This run uses the IHP SG13G2 PDK with a modified .lib file. The gates' delay, capacitance and power values were changed, so the results differ from those of the original IHP SG13G2. The other PDK files (.lef, .gds, wire RC) are unchanged.

**src/rtl/sram_pkg.sv**
```systemverilog
// Shared SRAM arbiter types: default widths, FSM encoding, op codes and tie-break helper.
package sram_pkg;

   localparam int unsigned SRAM_AW = 16;
   localparam int unsigned SRAM_DW = 16;

   typedef enum logic [1:0] {
      ST_IDLE   = 2'd0,
      ST_ISSUE  = 2'd1,
      ST_SETTLE = 2'd2,
      ST_WAIT   = 2'd3
   } arb_state_e;

   typedef enum logic {
      OP_WR = 1'b0,
      OP_RD = 1'b1
   } sram_op_e;

   // Returns the port to grant; on a tie the port that won the previous tie loses.
   function automatic logic rr_pick(input logic req0, input logic req1, input logic tie_last);
      if (req0 && req1) begin
         return ~tie_last;
      end
      return req1;
   endfunction

endpackage

```
**src/rtl/sram_req_slot.sv**
```systemverilog
// One-deep pending request slot for a single arbiter port, plus that port's busy flag.
module sram_req_slot
   import sram_pkg::*;
#(
   parameter int unsigned AW = SRAM_AW,
   parameter int unsigned DW = SRAM_DW
) (
   input  logic          s_clk,
   input  logic          s_rst,
   input  logic          wr_req,
   input  logic          rd_req,
   input  logic [AW-1:0] req_addr,
   input  logic [DW-1:0] req_wdata,
   input  logic          active,
   input  logic          take,
   input  logic          done,
   output logic          pending,
   output sram_op_e      op,
   output logic [AW-1:0] addr,
   output logic [DW-1:0] wdata,
   output logic          busy
);

   logic accept_c;

   // Conflicting wr+rd pulses, a full slot or an in-flight op all drop the pulse silently.
   assign accept_c = (wr_req ^ rd_req) & ~pending & ~active;

   always_ff @(posedge s_clk) begin
      if (s_rst) begin
         pending <= 1'b0;
         op      <= OP_WR;
         addr    <= '0;
         wdata   <= '0;
         busy    <= 1'b0;
      end else begin
         if (accept_c) begin
            pending <= 1'b1;
            op      <= rd_req ? OP_RD : OP_WR;
            addr    <= req_addr;
            wdata   <= req_wdata;
         end else if (take) begin
            pending <= 1'b0;
         end
         busy <= accept_c | (busy & ~done);
      end
   end

endmodule

```
**src/rtl/sram_port_arbiter.sv**
```systemverilog
// Two-port arbiter in front of a single-command SRAM controller.
module sram_port_arbiter
   import sram_pkg::*;
#(
   parameter int unsigned AW = SRAM_AW,
   parameter int unsigned DW = SRAM_DW
) (
   input  logic          s_clk,
   input  logic          s_rst,
   input  logic          p0_wr_req,
   input  logic          p0_rd_req,
   input  logic [AW-1:0] p0_addr,
   input  logic [DW-1:0] p0_wdata,
   output logic [DW-1:0] p0_rdata,
   output logic          p0_done,
   output logic          p0_busy,
   input  logic          p1_wr_req,
   input  logic          p1_rd_req,
   input  logic [AW-1:0] p1_addr,
   input  logic [DW-1:0] p1_wdata,
   output logic [DW-1:0] p1_rdata,
   output logic          p1_done,
   output logic          p1_busy,
   output logic          s_wr_req,
   output logic          s_rd_req,
   output logic [AW-1:0] s_addr,
   output logic [DW-1:0] s_wdata,
   input  logic [DW-1:0] s_rdata,
   input  logic          s_valid,
   input  logic          s_busy
);

   arb_state_e    state_q, nxt_state;
   logic          gnt_q, nxt_gnt;
   sram_op_e      op_q, nxt_op;
   logic          tie_last_q, nxt_tie_last;
   logic          pick_c;

   logic          nxt_s_wr_req, nxt_s_rd_req;
   logic [AW-1:0] nxt_s_addr;
   logic [DW-1:0] nxt_s_wdata;
   logic          nxt_p0_done, nxt_p1_done;
   logic [DW-1:0] nxt_p0_rdata, nxt_p1_rdata;

   logic          slot0_pending, slot1_pending;
   sram_op_e      slot0_op, slot1_op;
   logic [AW-1:0] slot0_addr, slot1_addr;
   logic [DW-1:0] slot0_wdata, slot1_wdata;

   logic          active0_c, active1_c, take0_c, take1_c;

   assign active0_c = (state_q != ST_IDLE) && !gnt_q;
   assign active1_c = (state_q != ST_IDLE) &&  gnt_q;
   assign take0_c   = (state_q == ST_ISSUE) && !gnt_q;
   assign take1_c   = (state_q == ST_ISSUE) &&  gnt_q;

   sram_req_slot #(.AW(AW), .DW(DW)) u_slot0 (
      .s_clk     (s_clk),
      .s_rst     (s_rst),
      .wr_req    (p0_wr_req),
      .rd_req    (p0_rd_req),
      .req_addr  (p0_addr),
      .req_wdata (p0_wdata),
      .active    (active0_c),
      .take      (take0_c),
      .done      (p0_done),
      .pending   (slot0_pending),
      .op        (slot0_op),
      .addr      (slot0_addr),
      .wdata     (slot0_wdata),
      .busy      (p0_busy)
   );

   sram_req_slot #(.AW(AW), .DW(DW)) u_slot1 (
      .s_clk     (s_clk),
      .s_rst     (s_rst),
      .wr_req    (p1_wr_req),
      .rd_req    (p1_rd_req),
      .req_addr  (p1_addr),
      .req_wdata (p1_wdata),
      .active    (active1_c),
      .take      (take1_c),
      .done      (p1_done),
      .pending   (slot1_pending),
      .op        (slot1_op),
      .addr      (slot1_addr),
      .wdata     (slot1_wdata),
      .busy      (p1_busy)
   );

   // State and registered outputs; reset abandons any in-flight command without a done.
   always_ff @(posedge s_clk) begin
      if (s_rst) begin
         state_q    <= ST_IDLE;
         gnt_q      <= 1'b0;
         op_q       <= OP_WR;
         tie_last_q <= 1'b1;
         s_wr_req   <= 1'b0;
         s_rd_req   <= 1'b0;
         s_addr     <= '0;
         s_wdata    <= '0;
         p0_done    <= 1'b0;
         p1_done    <= 1'b0;
         p0_rdata   <= '0;
         p1_rdata   <= '0;
      end else begin
         state_q    <= nxt_state;
         gnt_q      <= nxt_gnt;
         op_q       <= nxt_op;
         tie_last_q <= nxt_tie_last;
         s_wr_req   <= nxt_s_wr_req;
         s_rd_req   <= nxt_s_rd_req;
         s_addr     <= nxt_s_addr;
         s_wdata    <= nxt_s_wdata;
         p0_done    <= nxt_p0_done;
         p1_done    <= nxt_p1_done;
         p0_rdata   <= nxt_p0_rdata;
         p1_rdata   <= nxt_p1_rdata;
      end
   end

   // Next-state and next-output logic; the command pulse is set up on the grant edge.
   always_comb begin
      nxt_state    = state_q;
      nxt_gnt      = gnt_q;
      nxt_op       = op_q;
      nxt_tie_last = tie_last_q;
      pick_c       = 1'b0;
      nxt_s_wr_req = 1'b0;
      nxt_s_rd_req = 1'b0;
      nxt_s_addr   = s_addr;
      nxt_s_wdata  = s_wdata;
      nxt_p0_done  = 1'b0;
      nxt_p1_done  = 1'b0;
      nxt_p0_rdata = p0_rdata;
      nxt_p1_rdata = p1_rdata;

      unique case (state_q)
         ST_IDLE: begin
            if (slot0_pending || slot1_pending) begin
               pick_c = rr_pick(slot0_pending, slot1_pending, tie_last_q);
               // Pointer only moves on contested grants.
               if (slot0_pending && slot1_pending) begin
                  nxt_tie_last = pick_c;
               end
               nxt_gnt      = pick_c;
               nxt_op       = pick_c ? slot1_op : slot0_op;
               nxt_s_wr_req = (nxt_op == OP_WR);
               nxt_s_rd_req = (nxt_op == OP_RD);
               nxt_s_addr   = pick_c ? slot1_addr : slot0_addr;
               nxt_s_wdata  = pick_c ? slot1_wdata : slot0_wdata;
               nxt_state    = ST_ISSUE;
            end
         end
         ST_ISSUE: begin
            nxt_state = ST_SETTLE;
         end
         ST_SETTLE: begin
            nxt_state = ST_WAIT;
         end
         ST_WAIT: begin
            if (op_q == OP_RD) begin
               if (s_valid) begin
                  if (gnt_q) begin
                     nxt_p1_rdata = s_rdata;
                     nxt_p1_done  = 1'b1;
                  end else begin
                     nxt_p0_rdata = s_rdata;
                     nxt_p0_done  = 1'b1;
                  end
                  nxt_state = ST_IDLE;
               end
            end else if (!s_busy) begin
               nxt_p0_done = !gnt_q;
               nxt_p1_done = gnt_q;
               nxt_state   = ST_IDLE;
            end
         end
         default: begin
            nxt_state = ST_IDLE;
         end
      endcase
   end

endmodule

```
**config.mk**
```make
export PLATFORM = ihp-sg13g2
export DESIGN_NAME = sram_port_arbiter
export DESIGN_NICKNAME = d
export VERILOG_FILES = /design/src/rtl/sram_pkg.sv /design/src/rtl/sram_req_slot.sv /design/src/rtl/sram_port_arbiter.sv
export SDC_FILE = /design/constraint.sdc
export NUM_CORES = 1
export LEC_CHECK = 0
export ABC_AREA = 0
export ABC_CLOCK_PERIOD_IN_PS = 1000
export BUFFER_PORTS_ARGS = -buffer_cell sg13g2_buf_4
export CAP_MARGIN = 0
export CORE_ASPECT_RATIO = 0.5
export CORE_UTILIZATION = 49
export DETAILED_ROUTE_END_ITERATION = 7
export LIB_FILES = /design/modified/sg13g2_stdcell_typ_1p20V_25C.lib
export PLACE_DENSITY = 0.78
export SLEW_MARGIN = 5
export SYNTH_ARGS = -nofsm -noshare
export SYNTH_HDL_FRONTEND = slang
export SYNTH_SLANG_ARGS = --single-unit
```
**constraint.sdc**
```tcl
create_clock -name s_clk -period 1 [get_ports s_clk]
set_clock_uncertainty 0.15 [all_clocks]
set_input_delay 0.05 -clock s_clk [delete_from_list [all_inputs] [get_ports s_clk]]
set_output_delay 0.05 -clock s_clk [all_outputs]
set_load 0.02 [all_outputs]
```
**ihp-sg13g2_excerpts/config.mk**
```make
# Some lines of ihp-sg13g2/config.mk
# The design's config.mk overrides what is set with ?=.
export DONT_USE_CELLS += \
sg13g2_lgcp_1 \
sg13g2_sighold \
sg13g2_slgcp_1 \
sg13g2_dfrbp_2
export IO_PLACER_V ?= Metal2
export IO_PLACER_H ?= Metal3
export MIN_ROUTING_LAYER    ?= Metal2
export MAX_ROUTING_LAYER    ?= Metal5
```
**ihp-sg13g2_excerpts/tech.lef**
```lef
# Some lines of ihp-sg13g2/lef/sg13g2_tech.lef
LAYER Metal1
  TYPE ROUTING ;
  DIRECTION HORIZONTAL ;
  PITCH 0.42 ;
  WIDTH 0.16 ;
END Metal1
LAYER Metal2
  TYPE ROUTING ;
  DIRECTION VERTICAL ;
  PITCH 0.48 ;
  WIDTH 0.20 ;
END Metal2
LAYER Metal3
  TYPE ROUTING ;
  DIRECTION HORIZONTAL ;
  PITCH 0.42 ;
  WIDTH 0.20 ;
END Metal3
LAYER Metal4
  TYPE ROUTING ;
  DIRECTION VERTICAL ;
  PITCH 0.48 ;
  WIDTH 0.20 ;
END Metal4
LAYER Metal5
  TYPE ROUTING ;
  DIRECTION HORIZONTAL ;
  PITCH 0.42 ;
  WIDTH 0.20 ;
END Metal5
# Some lines of ihp-sg13g2/lef/sg13g2_stdcell.lef
SITE CoreSite
  CLASS CORE ;
  SIZE 0.48 BY 3.78 ;
END CoreSite
```
**ihp-sg13g2_excerpts/setRC.tcl**
```tcl
# Some lines of ihp-sg13g2/setRC.tcl
# kohm/um and pF/um, for estimates until the routed wires are extracted.
set_layer_rc -layer Metal2 -resistance 2.53519E-03 -capacitance 1.69121E-04
set_layer_rc -layer Metal3 -resistance 1.54329E-03 -capacitance 1.82832E-04
set_layer_rc -layer Metal4 -resistance 6.31424E-04 -capacitance 1.66454E-04
set_layer_rc -layer Metal5 -resistance 6.84051E-04 -capacitance 8.57431E-05
set_wire_rc -signal -resistance 2.07259E-03 -capacitance 1.73072E-04
set_wire_rc -clock -resistance 2.48603E-03 -capacitance 1.44812E-04
```
**ihp-sg13g2_excerpts/modified/cells.lib**
```liberty
/* Modified .lib (not the original IHP SG13G2 values) */
/* An excerpt, not the whole library; the values are the modified ones that the flow read. Cells:
   for some kinds of gate, the type with the most instances after synthesis of the first run. Some
   cells of the worst setup path after synthesis of the first run are included. Some of that path's
   arcs have their delay table, with only the index points near the path's slews and loads. The
   other tables are samples, cut to their first index points. Everything else is left out. */
/* /design/modified/sg13g2_stdcell_typ_1p20V_25C.lib (modified) */
library (sg13g2_stdcell_typ_1p20V_25C) {
  delay_model : table_lookup;
  capacitive_load_unit (1,pf);
  leakage_power_unit : "1pW";
  time_unit : "1ns";
  voltage_unit : "1V";
  nom_voltage : 1.2;
  power_lut_template (POWER_7x7ds1) {
    variable_1 : input_transition_time;
    variable_2 : total_output_net_capacitance;
  }
  lu_table_template (TIMING_DELAY_7x7ds1) {
    variable_1 : input_net_transition;
    variable_2 : total_output_net_capacitance;
  }
  power_lut_template (passive_POWER_7x1ds1) {
    variable_1 : input_transition_time;
  }
  cell (sg13g2_a21oi_1) {
    area : 9.072;
    cell_leakage_power : 169.426;
    pin (Y) {
      direction : "output";
      function : "!((A1*A2)+B1)";
      internal_power () {
        related_pin : "B1";
        rise_power (POWER_7x7ds1) {
          index_1 ("0.0186, 0.0966");
          index_2 ("0.001, 0.0234");
          values ( \
            "0.00191816, 0.00230087", \
            "0.00186732, 0.00208801" \
          );
        }
      }
    }
    pin (A1) {
      direction : "input";
      capacitance : 0.00364684;
      rise_capacitance : 0.00361296;
      fall_capacitance : 0.00368072;
    }
    pin (A2) {
      direction : "input";
      capacitance : 0.00368988;
      rise_capacitance : 0.00374594;
      fall_capacitance : 0.00363382;
    }
    pin (B1) {
      direction : "input";
      capacitance : 0.00348273;
      rise_capacitance : 0.00356805;
      fall_capacitance : 0.00339743;
    }
  }
  cell (sg13g2_a21oi_2) {
    area : 14.5152;
    pin (Y) {
      direction : "output";
      function : "!((A1*A2)+B1)";
      timing () {
        related_pin : "A1";
        timing_sense : negative_unate;
        timing_type : combinational;
        cell_rise (TIMING_DELAY_7x7ds1) {
          index_1 ("0.0186, 0.0966");
          index_2 ("0.001, 0.0468");
          values ( \
            "0.0311631, 0.13032", \
            "0.0491275, 0.153952" \
          );
        }
      }
    }
    pin (A1) {
      direction : "input";
      capacitance : 0.00703378;
      rise_capacitance : 0.00696731;
      fall_capacitance : 0.00710023;
    }
    pin (A2) {
      direction : "input";
      capacitance : 0.00735714;
      rise_capacitance : 0.00746735;
      fall_capacitance : 0.00724693;
    }
    pin (B1) {
      direction : "input";
      capacitance : 0.00682453;
      rise_capacitance : 0.0069958;
      fall_capacitance : 0.00665326;
    }
  }
  cell (sg13g2_and3_1) {
    area : 12.7008;
    cell_leakage_power : 338.789;
    pin (X) {
      direction : "output";
      function : "(A*B*C)";
      timing () {
        related_pin : "A";
        timing_sense : positive_unate;
        timing_type : combinational;
        cell_rise (TIMING_DELAY_7x7ds1) {
          index_1 ("0.0186, 0.0966");
          index_2 ("0.001, 0.0234, 0.039");
          values ( \
            "0.0629303, 0.115856, 0.14663", \
            "0.08519, 0.138473, 0.169448" \
          );
        }
      }
    }
    pin (A) {
      direction : "input";
      capacitance : 0.00372751;
      rise_capacitance : 0.00371704;
      fall_capacitance : 0.00373796;
    }
    pin (B) {
      direction : "input";
      capacitance : 0.00369618;
      rise_capacitance : 0.0037581;
      fall_capacitance : 0.00363427;
    }
    pin (C) {
      direction : "input";
      capacitance : 0.00370805;
      rise_capacitance : 0.00378762;
      fall_capacitance : 0.00362847;
    }
  }
  cell (sg13g2_buf_1) {
    area : 7.2576;
    cell_leakage_power : 147.825;
    pin (X) {
      direction : "output";
      function : "A";
    }
    pin (A) {
      direction : "input";
      capacitance : 0.00323665;
      rise_capacitance : 0.0032786;
      fall_capacitance : 0.00319469;
    }
  }
  cell (sg13g2_buf_8) {
    area : 23.5872;
    pin (X) {
      direction : "output";
      function : "A";
      timing () {
        related_pin : "A";
        timing_sense : positive_unate;
        timing_type : combinational;
        cell_rise (TIMING_DELAY_7x7ds1) {
          index_1 ("0.174, 0.3294, 0.6408");
          index_2 ("0.001, 0.1872, 0.312");
          values ( \
            "0.107631, 0.176773, 0.216471", \
            "0.139998, 0.213201, 0.252578", \
            "0.184624, 0.266524, 0.30526" \
          );
        }
      }
    }
    pin (A) {
      direction : "input";
      capacitance : 0.0122491;
      rise_capacitance : 0.0124537;
      fall_capacitance : 0.0120445;
    }
  }
  cell (sg13g2_dfrbpq_1) {
    area : 48.9888;
    cell_leakage_power : 714.722;
    pin (Q) {
      direction : "output";
      function : "IQ";
      timing () {
        related_pin : "CLK";
        timing_sense : non_unate;
        timing_type : rising_edge;
        cell_rise (TIMING_DELAY_7x7ds1) {
          index_1 ("0.0186, 0.0966");
          index_2 ("0.0234, 0.039");
          values ( \
            "0.194969, 0.233087", \
            "0.228538, 0.266758" \
          );
        }
      }
    }
    pin (CLK) {
      direction : "input";
      capacitance : 0.00376676;
      rise_capacitance : 0.00403832;
      fall_capacitance : 0.00344995;
      internal_power () {
        rise_power (passive_POWER_7x1ds1) {
          index_1 ("0.0186, 0.0966");
          values ( \
            "0.00817463, 0.00788877" \
          );
        }
      }
    }
    pin (D) {
      direction : "input";
      capacitance : 0.00193068;
      rise_capacitance : 0.00191696;
      fall_capacitance : 0.00194442;
    }
    pin (RESET_B) {
      direction : "input";
      capacitance : 0.00691786;
      rise_capacitance : 0.00693136;
      fall_capacitance : 0.0069066;
    }
    ff (IQ,IQN) {
      clear : "RESET_B'";
      clocked_on : "CLK";
      next_state : "D";
    }
  }
  cell (sg13g2_inv_1) {
    area : 5.4432;
    cell_leakage_power : 127.896;
    pin (Y) {
      direction : "output";
      function : "!(A)";
      timing () {
        related_pin : "A";
        timing_sense : negative_unate;
        timing_type : combinational;
        cell_rise (TIMING_DELAY_7x7ds1) {
          index_1 ("0.0186, 0.0966");
          index_2 ("0.001, 0.0234, 0.039");
          values ( \
            "0.0131614, 0.054334, 0.0820077", \
            "0.0254934, 0.0815226, 0.110299" \
          );
        }
      }
    }
    pin (A) {
      direction : "input";
      capacitance : 0.00312552;
      rise_capacitance : 0.00318193;
      fall_capacitance : 0.00306912;
    }
  }
  cell (sg13g2_nand2_1) {
    area : 7.2576;
    cell_leakage_power : 221.8;
    pin (Y) {
      direction : "output";
      function : "!(A*B)";
      internal_power () {
        related_pin : "B";
        rise_power (POWER_7x7ds1) {
          index_1 ("0.0186, 0.0966");
          index_2 ("0.001, 0.0234");
          values ( \
            "0.00101662, 0.00109351", \
            "0.000937114, 0.00102257" \
          );
        }
      }
    }
    pin (A) {
      direction : "input";
      capacitance : 0.00349198;
      rise_capacitance : 0.00354244;
      fall_capacitance : 0.00344151;
    }
    pin (B) {
      direction : "input";
      capacitance : 0.00360353;
      rise_capacitance : 0.0037462;
      fall_capacitance : 0.00346084;
    }
  }
  cell (sg13g2_nand2_2) {
    area : 10.8864;
    pin (Y) {
      direction : "output";
      function : "!(A*B)";
      timing () {
        related_pin : "B";
        timing_sense : negative_unate;
        timing_type : combinational;
        cell_fall (TIMING_DELAY_7x7ds1) {
          index_1 ("0.0186, 0.0966");
          index_2 ("0.001, 0.0468");
          values ( \
            "0.0268318, 0.106548", \
            "0.0458844, 0.136122" \
          );
        }
      }
    }
    pin (A) {
      direction : "input";
      capacitance : 0.00676586;
      rise_capacitance : 0.00687791;
      fall_capacitance : 0.00665383;
    }
    pin (B) {
      direction : "input";
      capacitance : 0.00691289;
      rise_capacitance : 0.0072023;
      fall_capacitance : 0.00662348;
    }
  }
  cell (sg13g2_nand4_1) {
    area : 10.8864;
    pin (Y) {
      direction : "output";
      function : "!(A*B*C*D)";
      timing () {
        related_pin : "C";
        timing_sense : negative_unate;
        timing_type : combinational;
        cell_fall (TIMING_DELAY_7x7ds1) {
          index_1 ("0.0966, 0.174, 0.3294");
          index_2 ("0.001, 0.0234, 0.039");
          values ( \
            "0.083872, 0.229682, 0.328021", \
            "0.0982104, 0.250536, 0.34943", \
            "0.11939, 0.287993, 0.390045" \
          );
        }
      }
    }
    pin (A) {
      direction : "input";
      capacitance : 0.00347395;
      rise_capacitance : 0.00351199;
      fall_capacitance : 0.00343589;
    }
    pin (B) {
      direction : "input";
      capacitance : 0.00364251;
      rise_capacitance : 0.00375945;
      fall_capacitance : 0.00352556;
    }
    pin (C) {
      direction : "input";
      capacitance : 0.00366517;
      rise_capacitance : 0.00379749;
      fall_capacitance : 0.00353286;
    }
    pin (D) {
      direction : "input";
      capacitance : 0.0036292;
      rise_capacitance : 0.00377674;
      fall_capacitance : 0.00348168;
    }
  }
  cell (sg13g2_nor2_1) {
    area : 7.2576;
    cell_leakage_power : 107.801;
    pin (Y) {
      direction : "output";
      function : "!(A+B)";
    }
    pin (A) {
      direction : "input";
      capacitance : 0.00328393;
      rise_capacitance : 0.00325315;
      fall_capacitance : 0.00331471;
    }
    pin (B) {
      direction : "input";
      capacitance : 0.00315258;
      rise_capacitance : 0.00323219;
      fall_capacitance : 0.00307297;
    }
  }
  cell (sg13g2_nor2_2) {
    area : 10.8864;
    pin (Y) {
      direction : "output";
      function : "!(A+B)";
      timing () {
        related_pin : "B";
        timing_sense : negative_unate;
        timing_type : combinational;
        cell_rise (TIMING_DELAY_7x7ds1) {
          index_1 ("0.174, 0.3294");
          index_2 ("0.0234, 0.039, 0.0648");
          values ( \
            "0.174542, 0.229419, 0.312994", \
            "0.221397, 0.288022, 0.382613" \
          );
        }
      }
    }
    pin (A) {
      direction : "input";
      capacitance : 0.00626759;
      rise_capacitance : 0.00621821;
      fall_capacitance : 0.00631696;
    }
    pin (B) {
      direction : "input";
      capacitance : 0.00605267;
      rise_capacitance : 0.00621121;
      fall_capacitance : 0.00589411;
    }
  }
  cell (sg13g2_o21ai_1) {
    area : 9.072;
    cell_leakage_power : 162.099;
    pin (Y) {
      direction : "output";
      function : "!((A1+A2)*B1)";
      timing () {
        related_pin : "A1";
        timing_sense : negative_unate;
        timing_type : combinational;
        cell_rise (TIMING_DELAY_7x7ds1) {
          index_1 ("0.0186, 0.0966");
          index_2 ("0.001, 0.0234, 0.039");
          values ( \
            "0.0675099, 0.225863, 0.334294", \
            "0.0963018, 0.258592, 0.367309" \
          );
        }
      }
    }
    pin (A1) {
      direction : "input";
      capacitance : 0.00431558;
      rise_capacitance : 0.00443415;
      fall_capacitance : 0.00419702;
    }
    pin (A2) {
      direction : "input";
      capacitance : 0.00427597;
      rise_capacitance : 0.00451525;
      fall_capacitance : 0.00403668;
    }
    pin (B1) {
      direction : "input";
      capacitance : 0.00410833;
      rise_capacitance : 0.00422351;
      fall_capacitance : 0.00399314;
    }
  }
  cell (sg13g2_or2_2) {
    area : 10.8864;
    cell_leakage_power : 388.355;
    pin (X) {
      direction : "output";
      function : "(A+B)";
      timing () {
        related_pin : "A";
        timing_sense : positive_unate;
        timing_type : combinational;
        cell_rise (TIMING_DELAY_7x7ds1) {
          index_1 ("0.0186, 0.0966");
          index_2 ("0.001, 0.0468");
          values ( \
            "0.0639143, 0.13266", \
            "0.103797, 0.17328" \
          );
        }
      }
    }
    pin (A) {
      direction : "input";
      capacitance : 0.00289819;
      rise_capacitance : 0.00288436;
      fall_capacitance : 0.00291203;
    }
    pin (B) {
      direction : "input";
      capacitance : 0.00269468;
      rise_capacitance : 0.00275652;
      fall_capacitance : 0.00263284;
    }
  }
  cell (sg13g2_tiehi) {
    area : 7.2576;
    cell_leakage_power : 134.133;
    pin (L_HI) {
      direction : "output";
      function : "1";
    }
  }
  cell (sg13g2_xor2_1) {
    area : 14.5152;
    cell_leakage_power : 286.466;
    pin (X) {
      direction : "output";
      function : "(A^B)";
      timing () {
        related_pin : "A";
        timing_sense : non_unate;
        timing_type : combinational;
        cell_rise (TIMING_DELAY_7x7ds1) {
          index_1 ("0.0186, 0.0966");
          index_2 ("0.001, 0.0234");
          values ( \
            "0.0563772, 0.18304", \
            "0.083846, 0.214816" \
          );
        }
      }
    }
    pin (A) {
      direction : "input";
      capacitance : 0.00844555;
      rise_capacitance : 0.00854607;
      fall_capacitance : 0.00834501;
    }
    pin (B) {
      direction : "input";
      capacitance : 0.00754935;
      rise_capacitance : 0.00766865;
      fall_capacitance : 0.00743004;
    }
  }
}
```
# results with the modified .lib
### After elaboration in Yosys (flattened, before gate mapping)

Cells that the tools add are included.

| word-level totals | value |
|---|---|
| input bits | 88 |
| word-level logic and storage cells | 97 |
| bits in registers | 143 |
| output and inout port bits | 70 |

| cells by class | value |
|---|---|
| equal/unequal tests | 6 |
| bitwise logic cells | 22 |
| reductions and logical operators | 18 |
| mux-type cells | 29 |

Operators by type and width:

| kind | number |
|---|---|
| 2-to-1 mux 16 bit | 2 |
| 2-to-1 mux 1 bit | 22 |
| NOT 1 bit | 12 |
| 2-to-1 mux 2 bit | 4 |
| one-hot mux 2 bit (4 select lines) | 1 |
| AND reduction 4 bit | 2 |
| AND 1 bit | 6 |
| != test 3 bit (second input constant) | 2 |
| AND reduction 3 bit | 2 |
| nonzero test 2 bit | 3 |
| logical AND 1 bit | 5 |
| == test 2 bit (second input constant) | 2 |
| OR reduction 3 bit | 1 |
| == test 2 x 1 -> 1 bit (second input constant) | 1 |
| logical NOT 2 bit | 1 |
| != test 2 bit (second input constant) | 1 |
| OR 1 bit | 2 |
| AND reduction 2 bit | 1 |
| OR reduction 2 bit | 1 |
| XOR 1 bit | 2 |
| logical NOT 1 bit | 1 |
| logical OR 1 bit | 1 |

### Longest topological paths before layout

Gate-level depths: netlist of the first run.

| depth | value |
|---|---|
| depth in word-level cells | 9 |
| gate-level depth with buffers | 8 |
| gate-level depth less buffers | 4 |

### Modules after synthesis

From an unflattened synthesis of the first run, not the netlist that was laid out.

| unflattened totals | value |
|---|---|
| cell total of the unflattened synthesis | 711 |
| area, all modules | 13330.4 um^2 |

Modules (own cells, without submodules):

| module | cells each | area each (um^2) | sequential area each (um^2) | times used |
|---|---|---|---|---|
| sram_port_arbiter | 401 | 7067.1 | 3576.2 | 1 |
| sram_req_slot | 155 | 3131.7 | 1714.6 | 2 |

### Least setup slack after synthesis of the first run

No wires, ideal clock.

| timing | value |
|---|---|
| path type | reg-to-reg |
| start | reg state_q[0] |
| end | reg p0_rdata[10] |
| setup slack | -0.085 ns |
| data arrival time | 0.827 ns |
| required time | 0.741 ns |
| setup time | 0.109 ns |
| stages on the path, launching flop included | 6 |
| clock period less this slack | 1.085 ns |
| buffers on the path | 1 |
| cells stage by stage | dfrbpq_1 -> nand4_1 -> nor2_2 -> buf_8 -> nand2_2 -> a21oi_2 |

| between the ends | value |
|---|---|
| longest elaborated chain between the ends | 2 |

RTL lines:

| item | RTL line | source |
|---|---|---|
| start, declared | sram_port_arbiter.sv:33 | `arb_state_e state_q, nxt_state;` |
| start signal, assigned | sram_port_arbiter.sv:107 | `state_q <= nxt_state;` |
| == test 2 bit | sram_port_arbiter.sv:138 | `unique case (state_q)` |
| AND reduction 4 bit (no line) | -- |  |
| end signal, assigned | sram_port_arbiter.sv:117 | `p0_rdata <= nxt_p0_rdata;` |
| end, declared | sram_port_arbiter.sv:14 | `output logic [DW-1:0] p0_rdata,` |

No other way between the ends.
A chain may end at the register's enable or synchronous reset.

### Worst setup path after layout of the first run

| timing | value |
|---|---|
| start | reg state_q[0] |
| end | reg s_wdata[0] |

| between the ends | value |
|---|---|
| longest elaborated chain between the ends | 2 |

RTL lines:

| item | RTL line | source |
|---|---|---|
| logical NOT 2 bit | sram_port_arbiter.sv:138 |  |
| AND reduction 2 bit (no line) | -- |  |
| end signal, assigned | sram_port_arbiter.sv:114 | `s_wdata <= nxt_s_wdata;` |
| end, declared | sram_port_arbiter.sv:27 | `output logic [DW-1:0] s_wdata,` |

No other way between the ends.

### Use of the excerpt's cells after synthesis of the first run

Instances and area:

| cell | number | area of all instances (um^2) |
|---|---|---|
| nand2_1 | 146 | 1059.6 |
| dfrbpq_1 | 143 | 7005.4 |
| a21oi_1 | 118 | 1070.5 |
| o21ai_1 | 69 | 626.0 |
| buf_1 | 32 | 232.2 |
| a21oi_2 | 21 | 304.8 |
| nand2_2 | 20 | 217.7 |
| nor2_1 | 6 | 43.5 |
| and3_1 | 4 | 50.8 |
| buf_8 | 3 | 70.8 |
| inv_1 | 3 | 16.3 |
| xor2_1 | 2 | 29.0 |
| nand4_1 | 2 | 21.8 |
| nor2_2 | 2 | 21.8 |
| or2_2 | 1 | 10.9 |
| tiehi | 1 | 7.3 |
| other types (10) | 105 | 1108.6 |
| all cells | 678 | 11897.0 |

### Slew, load and delay along the worst setup path after synthesis of the first run

No wires, ideal clock.

| start of the path | value |
|---|---|
| path type | reg-to-reg |
| launch clock arrival | 0.0000 ns |

Arcs:

| cell | timing arc | edges | input transition (ns) | fanout | load (pF) | cell delay (ns) | arrival at the output (ns) |
|---|---|---|---|---|---|---|---|
| dfrbpq_1 | CLK to Q | rise to rise | 0.0000 | 8 | 0.0286 | 0.1998 | 0.1998 |
| nand4_1 | C to Y | rise to fall | 0.1092 | 4 | 0.0171 | 0.1915 | 0.3913 |
| nor2_2 | B to Y | fall to rise | 0.1765 | 7 | 0.0349 | 0.2160 | 0.6073 |
| buf_8 | A to X | rise to rise | 0.1928 | 10 | 0.0720 | 0.1381 | 0.7454 |
| nand2_2 | B to Y | rise to fall | 0.0501 | 1 | 0.0071 | 0.0457 | 0.7911 |
| a21oi_2 | A1 to Y | fall to rise | 0.0291 | 1 | 0.0019 | 0.0356 | 0.8267 |

| end of the path | value |
|---|---|
| data arrival time | 0.8267 ns |
| required time | 0.7413 ns |
| setup slack | -0.0853 ns |

# results with the modified .lib
==> results of run 1 <==
==> metal layers <==
metal	share of wire (%)	track usage (%)	vias up	routed length, microns
Metal1	-	-	3413	-
Metal2	49	40.8	4147	24400
Metal3	36	19.3	935	18000
Metal4	15	2.77	41	7730
Metal5	0.39	0	-	197
==> timing repair <==
action / CTS / global route
setup buffers: 26 / 9
resized for setup: 169 / 90
endpoints found under the hold margin: 122 / 7
setup endpoints to repair: 132 / 142
pin swaps: 80 / 57
hold buffers: 123 / 6
==> stage by stage <==
step	hold slack (ps)	TNS, ps	power, mW
5_1_grt	-8.94	-32080	17.4
4_1_cts	0.216	-11330	15.8
3_5_place_dp	43.6	-11000	9.00
3_3_place_gp	42.6	-6530	8.91
2_1_floorplan	-16.8	-1380	7.87
6_report	17.2	-29730	17.0
==> worst max path at each step <==
stage,startpoint,to,cells past startpoint
floorplan,state_q[1]$_SDFFE_PP0P_,p0_rdata[10]$_SDFFE_PP0P_,5
global placement,state_q[0]$_SDFFE_PP0P_,u_slot0.wdata[15]$_SDFFE_PP0P_,6
detailed placement,state_q[0]$_SDFFE_PP0P_,s_wdata[6]$_SDFFE_PP0P_,7
CTS,state_q[0]$_SDFFE_PP0P_,u_slot0.addr[9]$_SDFFE_PP0P_,6
global route,state_q[1]$_SDFFE_PP0P_,s_wdata[0]$_SDFFE_PP0P_,9
finish,state_q[0]$_SDFFE_PP0P_,s_wdata[0]$_SDFFE_PP0P_,9
==> cell families after synthesis <==
logic type      after synthesis
flops                       143
simple gates                262
xor+xnor                      2
buf+inv                      60
compound gates              210
other cells                   1
==> area by class of cell <==
type	instances	area, sq um	share of cell area, %
Sequential cell	143	7010	32.4
Inverter	3	16.3	0.0754
Clock buffer	64	1640	7.57
Multi-Input combinational cell	474	5080	23.4
Tie cell	143	1040	4.79
Timing Repair Buffer	431	6870	31.7
==> cells in the final DEF (no fill, tap or decap), drive strengths merged <==
cell type	n
buf	366
nand2	166
tiehi	143
dfrbpq	143
a21oi	139
dlygate4sd3	129
o21ai	69
nand2b	42
nand3b	32
nor2	8
and3	4
inv	3
nand3	3
nor3	3
or2	2
xor2	2
nand4	2
a221oi	1
a22oi	1
==> worst max-delay path: cells and delay by family, from the launching register on <==
kind	cells	cell delay, ps
DFF	1	180
AOI/OAI and AO/OA	2	140
buffers and inverters	5	490
and+or+nand+nor	2	230
==> flip-flops by register name (all words and copies together) (netlist names), 2 cells and up <==
name and cells:
u_slot1.wdata 16, p0_rdata 16, p1_rdata 16, u_slot1.addr 16, u_slot0.wdata 16, s_addr 16
state_q 2, u_slot0.addr 16, s_wdata 16
==> power groups by stage <==
| stage | registers, mW | clock network [mW] | logic, mW |
|---|---|---|---|
| detailed placement | 6.64 | 0 | 2.36 |
| floorplan | 6.72 | 0 | 1.15 |
| global placement | 6.63 | 0 | 2.28 |
| global route | 6.73 | 6.52 | 4.13 |
| CTS | 6.61 | 6.01 | 3.18 |
| finish | 6.70 | 6.31 | 3.97 |
==> impl_metrics.csv, run 1 <==
group,metric,value,unit
clock_network,cts_tree,"done",
layout,finalInstanceArea,0.0217,sq mm
job,maxCapViolCount,0,
layout,fill_cells,391,
routing,viasPerCell,6.79,
timing,setup_slack,-302,ps
routing,drt-wirelength-per-cell,40.0,microns
placed_design,io_buffer_count,157,
critical_path,crit_path_end_kind,"register",
critical_path,critPathKind,"reg2reg",
floorplanning,die_x,255,microns
timing,hold_viol,0,
power,switching_share,34.5,%
clock_network,cts_buffers,49,
power,p_sw,5.86,mW
routing,drc,0,
yosys,netlist.area_leader.share,58.9,%
power,leakagePower,652,nW
clock_network,htree_levels,5,
yosys,synth_compound_area_share,17.0,%
power,intPower,11.1,mW
placed_design,hpwlAfterDp,21600,microns
layout,final_core_util,93.1,%
yosys,yosysUniqueCellTypes,26,
power,p_seq_share,39.4,%
timing,period_minus_slack,1300,ps
status,violations,"max-fanout violations, negative setup slack",
yosys,synth_xor_area_share,0.244,%
critical_path,worstPathArrival,1430,ps
yosys,yosysSeqAreaShare,58.9,%
placed_design,gp_congestion,0.537,
layout,layout-drive-gt1-share,42.6,%
timing,fmaxAchievable,0.768,GHz
clock_network,clk_latency,400,ps
critical_path,reg2reg_from,"state_q[0]$_SDFFE_PP0P_",
global_route,grt_pass1_wl,63500,microns
timing,drv_fanout,1,
yosys,postSynthAreaPerCell,17.5,sq um
critical_path,reg2reg_to,"s_wdata[0]$_SDFFE_PP0P_",
timing,slew_headroom,88.6,%
yosys,syn_area,0.0119,sq mm
power,ir_drop,9.53,mV
critical_path,cp_slowest_cell,"dfrbpq_2",
yosys,synth_top_cell_by_area,"dfrbpq_1",
timing,rsz0062_at_grt,"true",
timing,setup_viol,140,
critical_path,r2r_setup_slack,-300,ps
global_route,grt_max_degree,17,
layout,syn_to_final_growth,82.0,%
placed_design,placed_cell_area,0.0160,sq mm
placed_design,dpl_worst_slack,-277,ps
routing,drtPass1Iterations,5,
routing,dr.first_iter.drc_count,1359,
layout,n_antenna_cell,0,
timing,post-route-period-util,130,%
timing,drv_slew,0,
floorplanning,ioPinCount,158,
routing,routed_wl,50300,microns
power,p_per_area,784,mW/mm^2
critical_path,startpoint_type,"register",
yosys,synth_comb_area_leader,"simple AND/OR/NAND/NOR gates",
clock_network,cts_buffer_depth,3,
yosys,yosysWarnings,1,
layout,finalNonFillerCells,1258,
floorplanning,die-area,0.0371,sq mm
global_route,grt_pass1_vias,7881,
critical_path,crit_chain,"or2_2 -> buf_2 -> nor2_2 -> buf_2 -> buf_16 -> buf_1 -> buf_8 -> o21ai_1 -> a21oi_1",
yosys,synthFlopType,"dfrbpq_1",
layout,nNetsFinal,1333,
yosys,synth.area.mux_share,0,%
yosys,synthCells,678,
critical_path,cp_common_cell,"buf_2",
yosys,synthSimpleGateAreaFrac,19.2,%
floorplanning,start_util,51.1,%
global_route,antenna_found_initial,0,
clock_network,cts_sinks,143,
critical_path,cp.required,1130,ps
min_path,min_from,"s_rdata[4]",
placed_design,dpl.cell_count,1034,
status,status,"complete, but fails checks",
global_route,grt-ovfl-total,0,
min_path,worstHoldEndpoint,"p1_rdata[4]$_SDFFE_PP0P_",
yosys,synth-seq-cells,143,
global_route,groute.usage.overall,15.0,%
clock_network,clkTransAtPathRegs,30,ps
floorplanning,taps,0,
min_path,hold_path_depth,4,
routing,vias,8536,
min_path,hold_path.class,"in2reg",
yosys,netlist_top_cells_count,"146 x nand2_1, 143 x dfrbpq_1, 118 x a21oi_1",
yosys,yosysMostFrequentCell,"nand2_1",
power,combPwrFrac,23.4,%
floorplanning,core-area,0.0233,sq mm
critical_path,critPathMaxStageDelay,180,ps
yosys,synthTopCellsByArea,"dfrbpq_1 59%, a21oi_1 9.0%, nand2_1 8.9%",
routing,ant_nets,0,
floorplanning,rows,28,
critical_path,ff2ff_path_depth,9,
timing,worstMarginPinSlew,285,ps
clock_network,cts-root-buf,"buf_8",
floorplanning,fp.dieH,145,microns
critical_path,worstPathMaxFanout,8,
power,clkPwrFrac,37.2,%
Power figures use the tool's default switching activity.
==> inputs of run 2 (changes only) <==
--- a/config.mk
+++ b/config.mk
@@ -12,6 +12,7 @@
 export CORE_ASPECT_RATIO = 0.5
 export CORE_UTILIZATION = 49
 export DETAILED_ROUTE_END_ITERATION = 7
+export GPL_TIMING_DRIVEN = 0
 export LIB_FILES = /design/modified/sg13g2_stdcell_typ_1p20V_25C.lib
 export PLACE_DENSITY = 0.78
 export SLEW_MARGIN = 5
# results with the modified .lib
==> run 2 against run 1 <==
Core utilization up 4.5 points. The flow finishes with violations (negative hold slack, max-fanout violations, negative setup slack). Highest routed layer unchanged. Worst setup slack worse by 69 ps. Combinational power increased by 16%. Via count rose by 6.2%. Worst hold slack worse by 66 ps. Sequential share of layout area fell by 1.5 points. Non-clock buffer count grew 36. Clock-buffer cell count did not move. Clock power increased by 3%. Global-route usage rose by 1.9 points. Flip-flop and latch count unchanged. Critical endpoint is now u_slot0.addr[4]$_SDFFE_PP0P_.
==> impl_metrics.csv, run 2 (synthesized netlist as in run 1, its figures left out) <==
group,metric,value,unit
timing,setup_viol,143,
clock_network,clkTransAtPathRegs,30,ps
critical_path,critPathKind,"reg2reg",
layout,layout-drive-gt1-share,40.8,%
critical_path,worstPathArrival,1500,ps
min_path,hold_path_depth,5,
floorplanning,ioPinCount,158,
layout,seqCellArea,0.00702,sq mm
layout,nNetsFinal,1369,
global_route,antenna_found_initial,0,
timing,hold_viol,1,
floorplanning,taps,0,
timing,worstMarginPinSlew,346,ps
clock_network,cts_buffer_depth,3,
floorplanning,core-area,0.0233,sq mm
floorplanning,die_x,255,microns
clock_network,htree_levels,5,
layout,layout_common_cells,"159 x buf_4, 153 x dlygate4sd3_1, 143 x tiehi",
global_route,grt_max_degree,17,
floorplanning,fp.dieH,145,microns
global_route,groute.usage.overall,16.9,%
layout,fill_cells,209,
floorplanning,rows,28,
global_route,grt-ovfl-total,0,
routing,drt-wirelength-per-cell,44.6,microns
status,violations,"negative hold slack, max-fanout violations, negative setup slack",
critical_path,crit_path_end_kind,"register",
timing,drv_fanout,1,
clock_network,cts-root-buf,"buf_8",
floorplanning,die-area,0.0371,sq mm
placed_design,gp_congestion,0.530,
timing,rsz0062_at_grt,"true",
timing,slew_headroom,86.2,%
power,ir_drop,21.0,mV
clock_network,cts_sinks,143,
global_route,grt_pass1_wl,69600,microns
layout,layout_commonest_cell,"buf_4",
routing,drc,0,
timing,setup_tns,-39070,ps
status,status,"complete, but fails checks",
timing,post-route-period-util,137,%
critical_path,worstPathMaxFanout,8,
floorplanning,start_util,51.1,%
layout,final_core_util,97.5,%
layout,multi_input_comb_area,0.00504,sq mm
min_path,hold_path.class,"in2reg",
critical_path,startpoint_type,"register",
job,maxCapViolCount,0,
critical_path,ff2ff_path_depth,7,
clock_network,cts_buffers,49,
clock_network,cts_tree,"done",
routing,dr.first_iter.drc_count,1513,
routing,vias,9068,
timing,fmaxAchievable,0.729,GHz
timing,setup_slack,-371,ps
global_route,grt_pass1_vias,8187,
timing,drv_slew,0,
critical_path,cp.required,1130,ps
placed_design,hpwlAfterDp,23300,microns
clock_network,clk_latency,400,ps
power,leakagePower,588,nW
routing,ant_nets,0,
layout,syn_to_final_growth,90.8,%
routing,drtPass1Iterations,5,
layout,n_antenna_cell,0,
timing,period_minus_slack,1370,ps
routing,routed_wl,57700,microns
placed_design,io_buffer_count,156,
routing,viasPerCell,7.01,
power,p_per_area,784,mW/mm^2
timing,worst_hold_slack,-48.5,ps
[run 2: cell count changes in the layout (fill, tap and decap cells not counted), sizes merged]
cell / delta
dlygate4sd3: +24
buf: +12
[run 2: worst max-delay path, cell delays in order, from the launching register on]
cell and delay [ps]:
dfrbpq_2 180, or2_2 170, a221oi_1 170, buf_2 140
buf_1 170, buf_8 130, nand2b_1 70, a21oi_1 70
[run 2: power by group]
part / internal, mW / switching [mW]
logic: 1.81 / 2.78
registers: 6.32 / 0.402
clock network: 3.29 / 3.17
total: 11.4 / 6.36
[run 2: stage by stage]
stage / power [mW] / worst slack (ps) / area (sq um) / std cells
3_5_place_dp: 8.92 / -668 / 15600 / 1026
4_1_cts: 16.2 / -203 / 21700 / 1267
6_report: 17.8 / -371 / 22700 / 1294
3_3_place_gp: 8.72 / -182 / 15300 / 976
5_1_grt: 18.1 / -465 / 22700 / 1294
2_1_floorplan: 7.87 / -32.4 / 13000 / 820
[run 2: metal layers]
layer	GRT usage [%]	routed length, microns
Metal2	43.5	25600
Metal3	23.2	21700
Metal4	3.31	9860
Metal5	0.0930	491
[run 2: what timing repair did]
action,CTS,global route
hold endpoints to repair,105,19
gates resized for setup,262,109
setup buffers,46,15
hold buffers,137,17
gates cloned,0,0
endpoints found under the setup margin,135,143
pin swaps,55,33
[run 2: final timing paths]
| check | startpoint | slack, ps | endpoint |
|---|---|---|---|
| max | state_q[0]$_SDFFE_PP0P_ | -370 | u_slot0.addr[4]$_SDFFE_PP0P_ |
| min | p1_wr_req | -50 | u_slot1.op$_SDFFE_PP0P_ |
| max reg2reg | state_q[0]$_SDFFE_PP0P_ | -370 | u_slot0.addr[4]$_SDFFE_PP0P_ |
| min reg2reg | u_slot1.wdata[14]$_SDFFE_PP0P_ | 120 | u_slot1.wdata[14]$_SDFFE_PP0P_ |
[run 2: cell type report]
| cell class | count | share of cell area (%) |
|---|---|---|
| multi-input combinational | 474 | 22.2 |
| sequential | 143 | 30.9 |
| timing repair buffer | 415 | 30.2 |
| buffer | 52 | 4.69 |
| inverter | 3 | 0.152 |
| tie | 143 | 4.57 |
| clock buffer | 64 | 7.23 |
==> inputs of run 3 (changes only) <==
--- a/config.mk
+++ b/config.mk
@@ -5,16 +5,16 @@
 export SDC_FILE = /design/constraint.sdc
 export NUM_CORES = 1
 export LEC_CHECK = 0
-export ABC_AREA = 0
-export ABC_CLOCK_PERIOD_IN_PS = 1000
+export ABC_AREA = 1
+export ABC_CLOCK_PERIOD_IN_PS = 1560
 export BUFFER_PORTS_ARGS = -buffer_cell sg13g2_buf_4
 export CAP_MARGIN = 0
 export CORE_ASPECT_RATIO = 0.5
-export CORE_UTILIZATION = 49
+export CORE_UTILIZATION = 50
 export DETAILED_ROUTE_END_ITERATION = 7
 export GPL_TIMING_DRIVEN = 0
 export LIB_FILES = /design/modified/sg13g2_stdcell_typ_1p20V_25C.lib
-export PLACE_DENSITY = 0.78
+export PLACE_DENSITY = 0.75
 export SLEW_MARGIN = 5
 export SYNTH_ARGS = -nofsm -noshare
 export SYNTH_HDL_FRONTEND = slang
==> constraint.sdc (replaced) <==
create_clock -name s_clk -period 1.56 [get_ports s_clk]
set_clock_uncertainty 0.15 [all_clocks]
set_input_delay 0.078 -clock s_clk [delete_from_list [all_inputs] [get_ports s_clk]]
set_output_delay 0.078 -clock s_clk [all_outputs]
set_load 0.02 [all_outputs]
# results with the modified .lib
==> run 3 against run 2 <==
The flow finishes with violations (max-fanout violations). Flip-flop and latch count did not move. Register-to-register slack improved by 450 ps. Sequential share of layout area rose by 4.7 points. Die area rose by 2.9%. Via count fell by 23%. Combinational power fell by 57%. Fmax fell by 7.7%. Clock-buffer cell count did not move. Critical path depth rose by 1. Synthesized cell count rose by 8.1%. Critical endpoint is now p0_rdata[13]$_SDFFE_PP0P_. Largest power group unchanged. Highest routed layer unchanged.
==> impl_metrics.csv, run 3 <==
group,metric,value,unit
clock_network,cts_buffers,49,
timing,drv_fanout,1,
floorplanning,start_util,51.3,%
power,ir_drop,23.1,mV
timing,rsz0062_at_grt,"false",
critical_path,cp_slowest_cell,"dlygate4sd3_1",
power,intPower,6.86,mW
timing,setup_tns,0,ps
timing,setup_viol,0,
timing,worstMarginPinSlew,342,ps
floorplanning,fp.dieH,147,microns
power,clkPwrFrac,38.1,%
floorplanning,die-area,0.0382,sq mm
critical_path,critPathMaxStageDelay,340,ps
global_route,grt_use_metal3,16.9,%
global_route,antenna_found_initial,0,
clock_network,clk_latency,380,ps
critical_path,crit_path_end_kind,"register",
yosys,postSynthAreaPerCell,17.2,sq um
yosys,yosysMostFrequentCell,"a21oi_1",
yosys,synth-seq-cells,143,
power,leakagePower,899,nW
yosys,netlist_top_cells_count,"169 x a21oi_1, 149 x nand2_1, 143 x dfrbpq_1",
power,p_seq_share,42.3,%
routing,routed_wl,34000,microns
routing,vias,7008,
yosys,yosysWarnings,1,
global_route,use_metal2,31.8,%
layout,nNetsFinal,1334,
job,maxCapViolCount,0,
floorplanning,ioPinCount,158,
floorplanning,die_x,259,microns
global_route,grt_max_degree,17,
yosys,synth_top_cell_by_area,"dfrbpq_1",
power,combPwrFrac,19.6,%
routing,ant_nets,0,
critical_path,worstPathArrival,1610,ps
routing,drtPass1Iterations,6,
yosys,yosysUniqueCellTypes,20,
clock_network,cts_tree,"done",
critical_path,crit_family,"buffers and inverters",
global_route,top_usage_layer,"Metal2",
floorplanning,rows,29,
placed_design,io_buffer_count,156,
status,status,"complete, but fails checks",
global_route,grt-ovfl-total,0,
timing,fmaxAchievable,0.673,GHz
critical_path,critical_path_buf_inv_count,5,
clock_network,cts-root-buf,"buf_8",
critical_path,cp.required,1690,ps
status,violations,"max-fanout violations",
placed_design,hpwlAfterDp,24000,microns
global_route,grt_pass1_wl,52400,microns
floorplanning,taps,0,
layout,layout_common_cells,"169 x a21oi_1, 165 x buf_4, 149 x nand2_1",
routing,drt-wirelength-per-cell,27.0,microns
yosys,yosysSeqAreaShare,55.7,%
yosys,synthTopCellsByArea,"dfrbpq_1 56%, a21oi_1 12%, nand2_1 8.6%",
placed_design,gp_congestion,0.528,
global_route,grt_use_metal4,0.395,%
routing,viasPerCell,5.57,
layout,final_core_util,80.3,%
power,p_sw,3.23,mW
layout,n_antenna_cell,0,
clock_network,cts_buffer_depth,3,
global_route,groute.usage.overall,11.8,%
timing,drv_slew,0,
global_route,grt_pass1_vias,7238,
routing,drc,0,
layout,syn_to_final_growth,56.5,%
yosys,netlist.area_leader.share,55.7,%
min_path,hold_path.class,"in2reg",
yosys,syn_area,0.0126,sq mm
clock_network,htree_levels,5,
critical_path,crit_chain,"inv_1 -> nand3_1 -> buf_4 -> buf_2 -> buf_1 -> nand2_1 -> a21oi_1 -> dlygate4sd3_1",
timing,post-route-period-util,95.2,%
power,switching_share,32.0,%
critical_path,worstPathMaxFanout,8,
clock_network,cts_sinks,143,
critical_path,startpoint_type,"register",
timing,slew_headroom,86.4,%
yosys,synthFlopType,"dfrbpq_1",
routing,dr.first_iter.drc_count,504,
clock_network,clkTransAtPathRegs,20,ps
critical_path,r2r_setup_slack,80,ps
layout,layout-drive-gt1-share,27.0,%
power,p_per_area,513,mW/mm^2
layout,layout_commonest_cell,"a21oi_1",
floorplanning,core-area,0.0245,sq mm
timing,hold_viol,0,
clock_network,postCtsSetupBuffers,0,
yosys,synthCells,733,
timing,period_minus_slack,1480,ps
critical_path,critPathKind,"reg2reg",
run 3: path summary, 6_finish.rpt:
kind                                                        to                           from  depth (start not counted)
worst max-delay path                 p0_rdata[13]$_SDFFE_PP0P_             gnt_q$_SDFFE_PP0P_                          8
worst min-delay path            u_slot0.wdata[12]$_SDFFE_PP0P_                      p0_wr_req                          6
worst max register to register       p0_rdata[13]$_SDFFE_PP0P_             gnt_q$_SDFFE_PP0P_                          8
worst min register to register   u_slot1.wdata[8]$_SDFFE_PP0P_  u_slot1.wdata[8]$_SDFFE_PP0P_                          2
run 3: worst register-to-register path, delay by kind of cell, from the launching register on:
family | cells | stage delay (ps)
AOI/OAI and AO/OA | 1 | 60
and+or+nand+nor | 2 | 130
DFF | 1 | 240
buffers and inverters | 5 | 800
run 3: through the flow:
| step | instance area (sq um) | hold slack, ps | setup slack (ps) | power, mW | instances |
|---|---|---|---|---|---|
| 6_report | 19700 | 31.2 | 75.0 | 10.1 | 1259 |
| 5_1_grt | 19700 | 25.7 | 4.76 | 10.5 | 1259 |
| 4_1_cts | 19700 | 24.3 | 48.1 | 10.1 | 1259 |
| 3_3_place_gp | 15900 | 78.4 | 517 | 5.92 | 1031 |
| 2_1_floorplan | 13600 | 16.8 | 592 | 5.33 | 875 |
| 3_5_place_dp | 16300 | 81.0 | 92.6 | 6.05 | 1088 |
run 3: logic make-up after synthesis:
kind of cell           after synthesis  share of synthesized area [%]
other                                1                         0.0577
buffers and inverters               86                           8.21
and+or+nand+nor                    329                           23.3
DFF                                143                           55.7
AOI/OAI and AO/OA                  174                           12.7
run 3: power groups by stage:
| stage | Sequential [mW] | Clock (mW) | Combinational (mW) |
|---|---|---|---|
| after global placement | 4.28 | 0 | 1.63 |
| after floorplan | 4.35 | 0 | 0.980 |
| after global routing | 4.30 | 4.06 | 2.15 |
| after detailed placement | 4.29 | 0 | 1.76 |
| after CTS | 4.27 | 3.86 | 1.92 |
| final | 4.27 | 3.84 | 1.98 |
run 3: cell type report:
cell class / instances / area, sq um
fill: 931 / 4840
clock buffer: 64 / 1640
inverter: 21 / 136
buffer: 65 / 896
sequential: 143 / 7010
tie: 143 / 1040
timing repair buffer: 320 / 4430
multi-input combinational: 503 / 4530
run 3: layer usage:
layer / share of wire, % / routed length [microns]
Metal2: 54 / 18500
Metal3: 40 / 13500
Metal4: 5.7 / 1950
Metal5: 0.25 / 84
run 3: repair_timing:
item                                    CTS  global route
hold buffers                            107             0
hold endpoints to repair                104             0
endpoints found under the setup margin    0            18
resized for setup                         0             3
